<file path="src/rtl/dma_tx_pkg.sv">
// Shared TX-side types: arbiter states, source indices and the idle TRN bundle.
package dma_tx_pkg;

  typedef enum logic [1:0] {
    StIdle,
    StBusy,
    StGap
  } tx_state_e;

  localparam int unsigned TX_SRC_CM = 0;
  localparam int unsigned TX_SRC_WR = 1;
  localparam int unsigned TX_SRC_RD = 2;

  localparam logic [63:0] TD_IDLE   = 64'h0;
  localparam logic [7:0]  TREM_IDLE = 8'hFF;

  typedef struct packed {
    logic [63:0] td;
    logic [7:0]  trem_n;
    logic        tsof_n;
    logic        teof_n;
    logic        tsrc_rdy_n;
  } trn_bundle_t;

  localparam trn_bundle_t TRN_IDLE = '{
    td:         TD_IDLE,
    trem_n:     TREM_IDLE,
    tsof_n:     1'b1,
    teof_n:     1'b1,
    tsrc_rdy_n: 1'b1
  };

endpackage

</file>
<file path="src/rtl/rr_pick.sv">
// Combinational round-robin selector: first set request after last_idx, wrapping at NumReq.
module rr_pick #(
  parameter int unsigned NumReq  = 3,
  parameter int unsigned IdxBits = 2
) (
  input  logic [NumReq-1:0]  req,
  input  logic [IdxBits-1:0] last_idx,
  output logic [IdxBits-1:0] winner,
  output logic               found
);

  logic [IdxBits-1:0] cand;

  always_comb begin
    winner = '0;
    found  = 1'b0;
    cand   = last_idx;
    for (int unsigned off = 0; off < NumReq; off++) begin
      // Explicit wrap so a non-power-of-2 NumReq never selects a phantom index.
      if (cand == IdxBits'(NumReq - 1)) begin
        cand = '0;
      end else begin
        cand = cand + IdxBits'(1);
      end
      if (!found && req[cand]) begin
        found  = 1'b1;
        winner = cand;
      end
    end
  end

endmodule

</file>
<file path="src/rtl/pcie_tx_arb.sv">
// Per-packet round-robin arbiter sharing the 64-bit TRN TX interface between packet sources,
// with credit/link gating, a per-packet watchdog and sticky error flags.
module pcie_tx_arb
  import dma_tx_pkg::*;
#(
  parameter int unsigned NUM_REQ     = 3,
  parameter int unsigned REQ_BITS    = 2,
  parameter int unsigned WDOG_CYCLES = 1024,
  parameter int unsigned MIN_TBUF    = 1
) (
  input  logic                  pcie_clk,
  input  logic                  rst_n,
  input  logic [NUM_REQ-1:0]    req_v,
  input  logic [NUM_REQ-1:0]    req_done,
  output logic [NUM_REQ-1:0]    req_grant,
  output logic                  req_stall,
  input  logic [64*NUM_REQ-1:0] src_td,
  input  logic [8*NUM_REQ-1:0]  src_trem_n,
  input  logic [NUM_REQ-1:0]    src_tsof_n,
  input  logic [NUM_REQ-1:0]    src_teof_n,
  input  logic [NUM_REQ-1:0]    src_tsrc_rdy_n,
  output logic [63:0]           trn_td,
  output logic [7:0]            trn_trem_n,
  output logic                  trn_tsof_n,
  output logic                  trn_teof_n,
  output logic                  trn_tsrc_rdy_n,
  input  logic                  trn_tdst_rdy_n,
  input  logic [5:0]            trn_tbuf_av,
  input  logic                  trn_lnk_up_n,
  output logic                  err_wdog,
  output logic                  err_lnk,
  input  logic                  err_clr
);

  localparam int unsigned WDOG_W = $clog2(WDOG_CYCLES);

  tx_state_e             state_q, state_d;
  logic [NUM_REQ-1:0]    grant_q, grant_d;
  logic [REQ_BITS-1:0]   grant_idx_q, grant_idx_d;
  logic [REQ_BITS-1:0]   last_idx_q, last_idx_d;
  logic [WDOG_W-1:0]     wdog_q, wdog_d;
  logic                  err_wdog_q, err_wdog_d;
  logic                  err_lnk_q, err_lnk_d;

  logic                  wdog_fire;
  logic                  lnk_fire;
  logic                  busy;
  logic                  eligible;
  logic [REQ_BITS-1:0]   winner;
  logic                  found;
  trn_bundle_t           src [NUM_REQ];
  trn_bundle_t           trn_out;

  rr_pick #(
    .NumReq  (NUM_REQ),
    .IdxBits (REQ_BITS)
  ) u_rr_pick (
    .req      (req_v),
    .last_idx (last_idx_q),
    .winner   (winner),
    .found    (found)
  );

  always_comb begin
    for (int i = 0; i < NUM_REQ; i++) begin
      src[i].td         = src_td[64*i +: 64];
      src[i].trem_n     = src_trem_n[8*i +: 8];
      src[i].tsof_n     = src_tsof_n[i];
      src[i].teof_n     = src_teof_n[i];
      src[i].tsrc_rdy_n = src_tsrc_rdy_n[i];
    end
  end

  assign busy     = (state_q == StBusy);
  assign eligible = found && !trn_lnk_up_n && (trn_tbuf_av >= 6'(MIN_TBUF));

  always_comb begin
    state_d     = state_q;
    grant_d     = grant_q;
    grant_idx_d = grant_idx_q;
    last_idx_d  = last_idx_q;
    wdog_d      = wdog_q;
    wdog_fire   = 1'b0;
    lnk_fire    = 1'b0;
    unique case (state_q)
      StIdle: begin
        if (eligible) begin
          state_d     = StBusy;
          grant_d     = NUM_REQ'(1) << winner;
          grant_idx_d = winner;
          last_idx_d  = winner;
          wdog_d      = '0;
        end
      end
      StBusy: begin
        if (trn_lnk_up_n) begin
          lnk_fire = 1'b1;
          grant_d  = '0;
          state_d  = StGap;
        end else if (!trn_tdst_rdy_n) begin
          // Done takes priority over a watchdog expiry landing on the same beat.
          if (req_done[grant_idx_q]) begin
            grant_d = '0;
            state_d = StGap;
          end else if (wdog_q == WDOG_W'(WDOG_CYCLES - 1)) begin
            wdog_fire = 1'b1;
            grant_d   = '0;
            state_d   = StGap;
          end else begin
            wdog_d = wdog_q + WDOG_W'(1);
          end
        end
      end
      StGap: begin
        state_d = StIdle;
      end
      default: begin
        state_d = StIdle;
        grant_d = '0;
      end
    endcase
  end

  // A new error outranks a same-cycle clear.
  assign err_wdog_d = (err_wdog_q && !err_clr) || wdog_fire;
  assign err_lnk_d  = (err_lnk_q && !err_clr) || lnk_fire;

  always_ff @(posedge pcie_clk or negedge rst_n) begin
    if (!rst_n) begin
      state_q     <= StIdle;
      grant_q     <= '0;
      grant_idx_q <= '0;
      last_idx_q  <= REQ_BITS'(NUM_REQ - 1);
      wdog_q      <= '0;
      err_wdog_q  <= 1'b0;
      err_lnk_q   <= 1'b0;
    end else begin
      state_q     <= state_d;
      grant_q     <= grant_d;
      grant_idx_q <= grant_idx_d;
      last_idx_q  <= last_idx_d;
      wdog_q      <= wdog_d;
      err_wdog_q  <= err_wdog_d;
      err_lnk_q   <= err_lnk_d;
    end
  end

  always_comb begin
    trn_out = TRN_IDLE;
    if (busy) begin
      trn_out = src[grant_idx_q];
    end
  end

  assign trn_td         = trn_out.td;
  assign trn_trem_n     = trn_out.trem_n;
  assign trn_tsof_n     = trn_out.tsof_n;
  assign trn_teof_n     = trn_out.teof_n;
  assign trn_tsrc_rdy_n = trn_out.tsrc_rdy_n;
  assign req_stall      = !busy || trn_tdst_rdy_n;
  assign req_grant      = grant_q;
  assign err_wdog       = err_wdog_q;
  assign err_lnk        = err_lnk_q;

endmodule

</file>
<file path="config.mk">
export PLATFORM = ihp-sg13g2
export DESIGN_NAME = pcie_tx_arb
export DESIGN_NICKNAME = d
export VERILOG_FILES = /design/src/rtl/dma_tx_pkg.sv /design/src/rtl/rr_pick.sv /design/src/rtl/pcie_tx_arb.sv
export SDC_FILE = /design/constraint.sdc
export NUM_CORES = 1
export LEC_CHECK = 0
export BUFFER_PORTS_ARGS = -buffer_cell sg13g2_buf_2
export CAP_MARGIN = 0
export CORE_UTILIZATION = 30
export CTS_BUF_LIST = sg13g2_buf_16
export CTS_CLUSTER_SIZE = 5
export DETAILED_ROUTE_END_ITERATION = 8
export PLACE_DENSITY = 0.74
export SLEW_MARGIN = 10
export SYNTH_ARGS = -nofsm -noshare
export SYNTH_HDL_FRONTEND = slang
export SYNTH_HIERARCHICAL = 1
export SYNTH_SLANG_ARGS = --single-unit
</file>
<file path="constraint.sdc">
create_clock -name pcie_clk -period 1.46 [get_ports pcie_clk]
set_input_delay 0.292 -clock pcie_clk [delete_from_list [all_inputs] [get_ports pcie_clk]]
set_output_delay 0.292 -clock pcie_clk [all_outputs]
set_load 0.01 [all_outputs]
</file>
-- Yosys cells after proc, flatten, opt, wreduce, memory -nomap -nowiden
Index checks and enable logic that the tools add are counted.
W data, S select, Z words.
- register bits after elaboration: 21
- input port bits: 242
- output and inout port bits: 81
- add/subtract/negate cells: 4
- magnitude comparators: 6
- equality and inequality tests: 13
- shifts and indexed selects: 1
- multiplexer cells: 46
- bitwise gates (word level): 2
- reductions and logical operators: 20
- operator list (kind ; number):
    $mux W75 ; 3
    $bmux W75 S2 ; 1
    $mux W10 ; 5
    $mux W2 ; 11
    $pmux W10 S2 ; 1
    $mux W3 ; 5
    $mux W1 ; 14
    $lt A2 B3 Y1 const B ; 4
    $add A10 B1 Y10 const B ; 1
    $eq A10 B10 Y1 const B ; 1
    $ne A2 B2 Y1 const B ; 5
    $pmux W3 S3 ; 1
    $bmux W1 S2 ; 4
    $eq A2 B2 Y1 const B ; 4
    $add A2 B1 Y2 const B ; 3
    $ge A6 B1 Y1 const B ; 1
    $logic_and A1 B1 Y1 ; 6
    $reduce_and A6 Y1 ; 1
    $logic_not A1 Y1 ; 5
    $ne A4 B2 Y1 const B ; 1
    $pmux W2 S2 ; 1
    $reduce_and A4 Y1 ; 1
    $ge A3 B3 Y1 const B ; 1
    $logic_or A1 B1 Y1 ; 3
    9 further kinds ; 9

-- Longest topological paths before layout
- word-level depth: 15
- gate-level depth with buffers: 8
- mapped depth without buffers: 7

-- By module
The synthesis kept the hierarchy.
- by module, submodules not included (module ; times used ; cells each ; area each (sq um) ; sequential area each (sq um)):
    pcie_tx_arb ; 1 ; 404 ; 5182.6 ; 979.8
    rr_pick ; 1 ; 9 ; 83.5 ; 0.0

-- Worst setup path after synthesis
Ideal clock, no wire load.
- path kind: register to output
- start point: register grant_idx_q[0]
- end point: output port trn_td[23]
- arrival time: 0.959 ns
- required time: 1.168 ns
- path slack: 0.209 ns
- stages on the path, launching flop included: 7
- buffers on the path: 3
- cells stage by stage: dfrbpq_1 buf_8 buf_2 buf_1 mux2_1 a22oi_1 nor2_1
- cells in the longest elaborated chain, start to end: 5
- ends and longest elaborated chain (item ; line ; RTL):
    start, declared ; pcie_tx_arb.sv:39 ; logic [REQ_BITS-1:0] grant_idx_q, grant_idx_d;
    start signal, assigned ; pcie_tx_arb.sv:140 ; grant_idx_q <= grant_idx_d;
    $not A2 Y3 (implied by the code) ; pcie_tx_arb.sv:151 ; trn_out = src[grant_idx_q];
    $bmux W75 S2 ; pcie_tx_arb.sv:151 ;
    $mux W75 (implied by the code) (2 in series) ; pcie_tx_arb.sv:151 ;
    $mux W75 ; pcie_tx_arb.sv:150 ; if (busy) begin
    end, declared ; pcie_tx_arb.sv:22 ; output logic [63:0] trn_td,
No other way between the ends. The select of a mux whose other input is x is not followed.

-- Worst setup path in the final report
- start point: register grant_idx_q[0]
- end point: register wdog_q[2]
- cells in the longest elaborated chain, start to end: 4
- ends and longest elaborated chain (item ; line ; RTL):
    $bmux W1 S2 ; pcie_tx_arb.sv:102 ; if (req_done[grant_idx_q]) begin
    $mux W1 (implied by the code) ; pcie_tx_arb.sv:102 ;
    $ne A2 B2 Y1 (no source line) ; -- ;
    $reduce_and A6 Y1 (no source line) ; -- ;
    end signal, assigned ; pcie_tx_arb.sv:142 ; wdog_q <= wdog_d;
    end, declared ; pcie_tx_arb.sv:41 ; logic [WDOG_W-1:0] wdog_q, wdog_d;
No other way between the ends. The select of a mux whose other input is x is not followed.
A chain may end at the register's enable or synchronous reset.

==> flow_summary_export.csv <==
group,metric,value,unit
clocking,numCtsBuffers,5,
synth,synthCells,413,
clocking,cts_max_level,2,
die,num_io_pins,323,
clocking,cts.sinks,20,
global_routing,antenna_found_initial,0,
global_routing,grt_remaining_overflow,0,
die,taps,0,
synth,synthXorXnorAreaFrac,0,%
synth,muxShareOfSynthArea,27.22,%
sta,worstMarginPinSlew,284.0,ps
sta,max_freq,0.7342,GHz
hold_path,holdPathStages,2,
cells_and_area,nets,1007,
synth,yosysWarnings,4,
route,detail_route.vias_per_cell,5.843,
job,cap_violations,0,
setup_path,end_kind,"register",
sta,tns,0,ps
sta,period_share,93.29,%
die,fp.coreArea,16960,µm²
route,drcViolationCount,0,
synth,ys_ff_latch,20,
global_routing,grt_pass1_vias,4418,
synth,synth_comb_area_leader,"multiplexers",
synth,synthDistinctLibCells,29,
die,die_x,167.5,µm
setup_path,crit_path_start_kind,"register",
cells_and_area,seq_area,981.6,µm²
synth,synthSimpleGateAreaFrac,22.46,%
synth,avgSynthCellArea,12.76,µm²
clocking,clock_latency,130,ps
global_routing,grt_pass1_wl,34040,µm
global_routing,grt_max_degree,9,
route,wl_metal4,1002,µm
global_routing,track_usage,10.78,%
synth,seq_area_frac_synth,18.61,%
cells_and_area,multi_input_area,3825,µm²
placed_design,post-dp-hpwl,21110,µm
setup_path,worstPathArrival,1380,ps
route,routed_wl,23550,µm
power_and_ir_drop,power_density,626.4,nW/µm²
sta,hold_viol_final,0,
synth,syn_area,5269,µm²
sta,rsz0062_at_grt,"no",
cells_and_area,fin_util,51.65,%
synth,synth-compound-area-share,22.65,%
placed_design,io_buffers,322,
cells_and_area,nFillCells,1010,
cells_and_area,final_cells,763,
die,rows,34,
route,drt-metal2-wl,11920,µm
route,drtIter0Drc,333,
cells_and_area,diodes,0,
cells_and_area,syn_to_final_growth,66.29,%
sta,timing.hold.ws,294.4,ps
sta,fin_ws,97.89,ps
setup_path,worstSetupPathType,"register to register",
route,firstDrtPassIters,4,
setup_path,critPathMaxFanout,8,
route,wl_metal3,10630,µm
hold_path,hp-class,"register to register",
sta,setup_viol,0,
route,route.detailed.wl_per_inst,30.86,µm
route,via_count,4458,
die,die_h,167.5,µm
run_status,outcome,"finished, final reports clean",
sta,fin_skew,0.7600,ps
die,dieArea,28060,µm²
power_and_ir_drop,cellLeakagePower,581.5,nW
clocking,cts_tree,"built",
placed_design,place_inst,757,
clocking,clk_pin_slew,20,ps
setup_path,reg2regPathDepth,7,
setup_path,crit_required,1480,ps
placed_design,pre_cts_ws,18.80,ps
die,floorplan.initialDensity,31.06,%
route,ant_nets,0,
sta,drv_fanout,0,
sta,timing.final.max_slew_violations,0,
clocking,ctsRootBufferMaster,"buf_16",
placed_design,gp_routability_congestion,0.6305,
power_and_ir_drop,vdd_ir_drop_max,6868,µV
clocking,clockBufferDepth,2,
sta,finalCriticalPeriod,1362,ps
sta,slew_headroom,88.67,%
synth,syn_nets,655,
cells_and_area,post_route_cells_drive_above_1_share,47.44,%
[worst max-delay path, cell delays in order (launching register included)]
cell,delay (ps)
dfrbpq_2,200
buf_2,120
mux2_1,180
a221oi_1,170
buf_2,170
nand4_1,150
a21o_1,150
a21o_1,110
[repair_timing]
item	in CTS	in global routing
resized for setup	3	7
endpoints found under the setup margin	46	38
hold buffers	0	0
endpoints found under the hold margin	0	0
pin swaps	0	0
setup buffers	0	1
cloned	0	0
[Yosys cell counts]
cell,n,area [µm²]
nor2_2,1,10.89
buf_1,34,246.8
and2_1,5,45.36
nand2_1,17,123.4
nor4_1,2,21.77
buf_8,1,23.59
o21ai_1,12,108.9
a21o_1,6,76.20
and3_1,4,50.80
buf_2,10,90.72
nand2b_1,7,63.50
nor2b_1,3,27.22
buf_4,2,29.03
a21oi_2,1,14.52
nand4_1,11,119.8
mux2_1,79,1433
nand3b_1,3,38.10
or4_1,1,14.52
inv_1,16,87.09
a21oi_1,11,99.79
or2_1,3,27.22
and4_1,2,29.03
nand3_1,10,90.72
dfrbpq_1,20,979.8
nor2_1,69,500.8
or2_2,1,10.89
nor3_1,1,9.072
a22oi_1,77,835.3
a221oi_1,4,58.06
[cell families after synthesis]
group / after synthesis
flops: 20
mux: 79
buf+inv: 63
simple gates: 140
compound gates: 111
[per-stage QoR]
| step | cell area, µm² | total power [mW] |
|---|---|---|
| 5_1_grt | 8762 | 5.832 |
| 6_report | 8762 | 5.488 |
| 2_1_floorplan | 5269 | 3.148 |
| 4_1_cts | 8733 | 5.442 |
| 3_5_place_dp | 8493 | 4.734 |
| 3_3_place_gp | 8493 | 4.657 |
[layer usage]
| layer | share of wire [%] | up-vias | global-route usage, % |
|---|---|---|---|
| Metal2 | 51 | 2066 | 27.67 |
| Metal1 | - | 2231 | - |
| Metal3 | 45 | 161 | 16.72 |
| Metal5 | 0 | - | 0 |
| Metal4 | 4.3 | 0 | 0 |
[placed cells by master, fill, tap and decap left out, types with 2 or more instances in the layout]
cell type / count
and3_1: 4
or2_1: 3
a22oi_1: 77
o21ai_1: 12
nand3b_1: 3
nand2b_1: 6
nor2_1: 68
and2_1: 5
a21o_1: 6
buf_4: 3
buf_2: 336
a221oi_1: 4
nand4_1: 11
a21oi_1: 11
nor2b_1: 2
nor2_2: 2
mux2_1: 79
nand2_1: 17
nand3_1: 10
and4_1: 2
buf_1: 43
dfrbpq_1: 19
inv_1: 15
nor4_1: 2
buf_8: 10
buf_16: 5
[report_power, final]
group	switching [mW]	internal, mW	total [mW]
Combinational	1.91	1.94	3.85
Sequential	0.0718	0.899	0.971
Clock	0.174	0.498	0.672
[state kept, by name, summed over array words and instances, names as in the netlist]
signal / count
wdog_q: 10
state_q: 2
err_wdog: 1
grant_idx_q: 2
err_lnk: 1
last_idx_q: 1
req_grant: 3
[worst paths after layout]
path | start | end | slack [ps]
worst min-delay path | err_wdog | err_wdog | 290
max in group asynchronous | rst_n | state_q[1] | 770
worst min register to register | err_wdog | err_wdog | 290
min in group asynchronous | rst_n | wdog_q[8] | 390
worst max register to register | grant_idx_q[0] | wdog_q[2] | 100
worst max-delay path | grant_idx_q[0] | wdog_q[2] | 100
[area by class of cell]
cell class | count | area share (%)
inverter | 16 | 1.015
sequential | 20 | 11.20
timing repair buffer | 392 | 41.54
multi-input combinational | 330 | 43.65
clock buffer | 5 | 2.589
(Power assumes the default switching activity.)
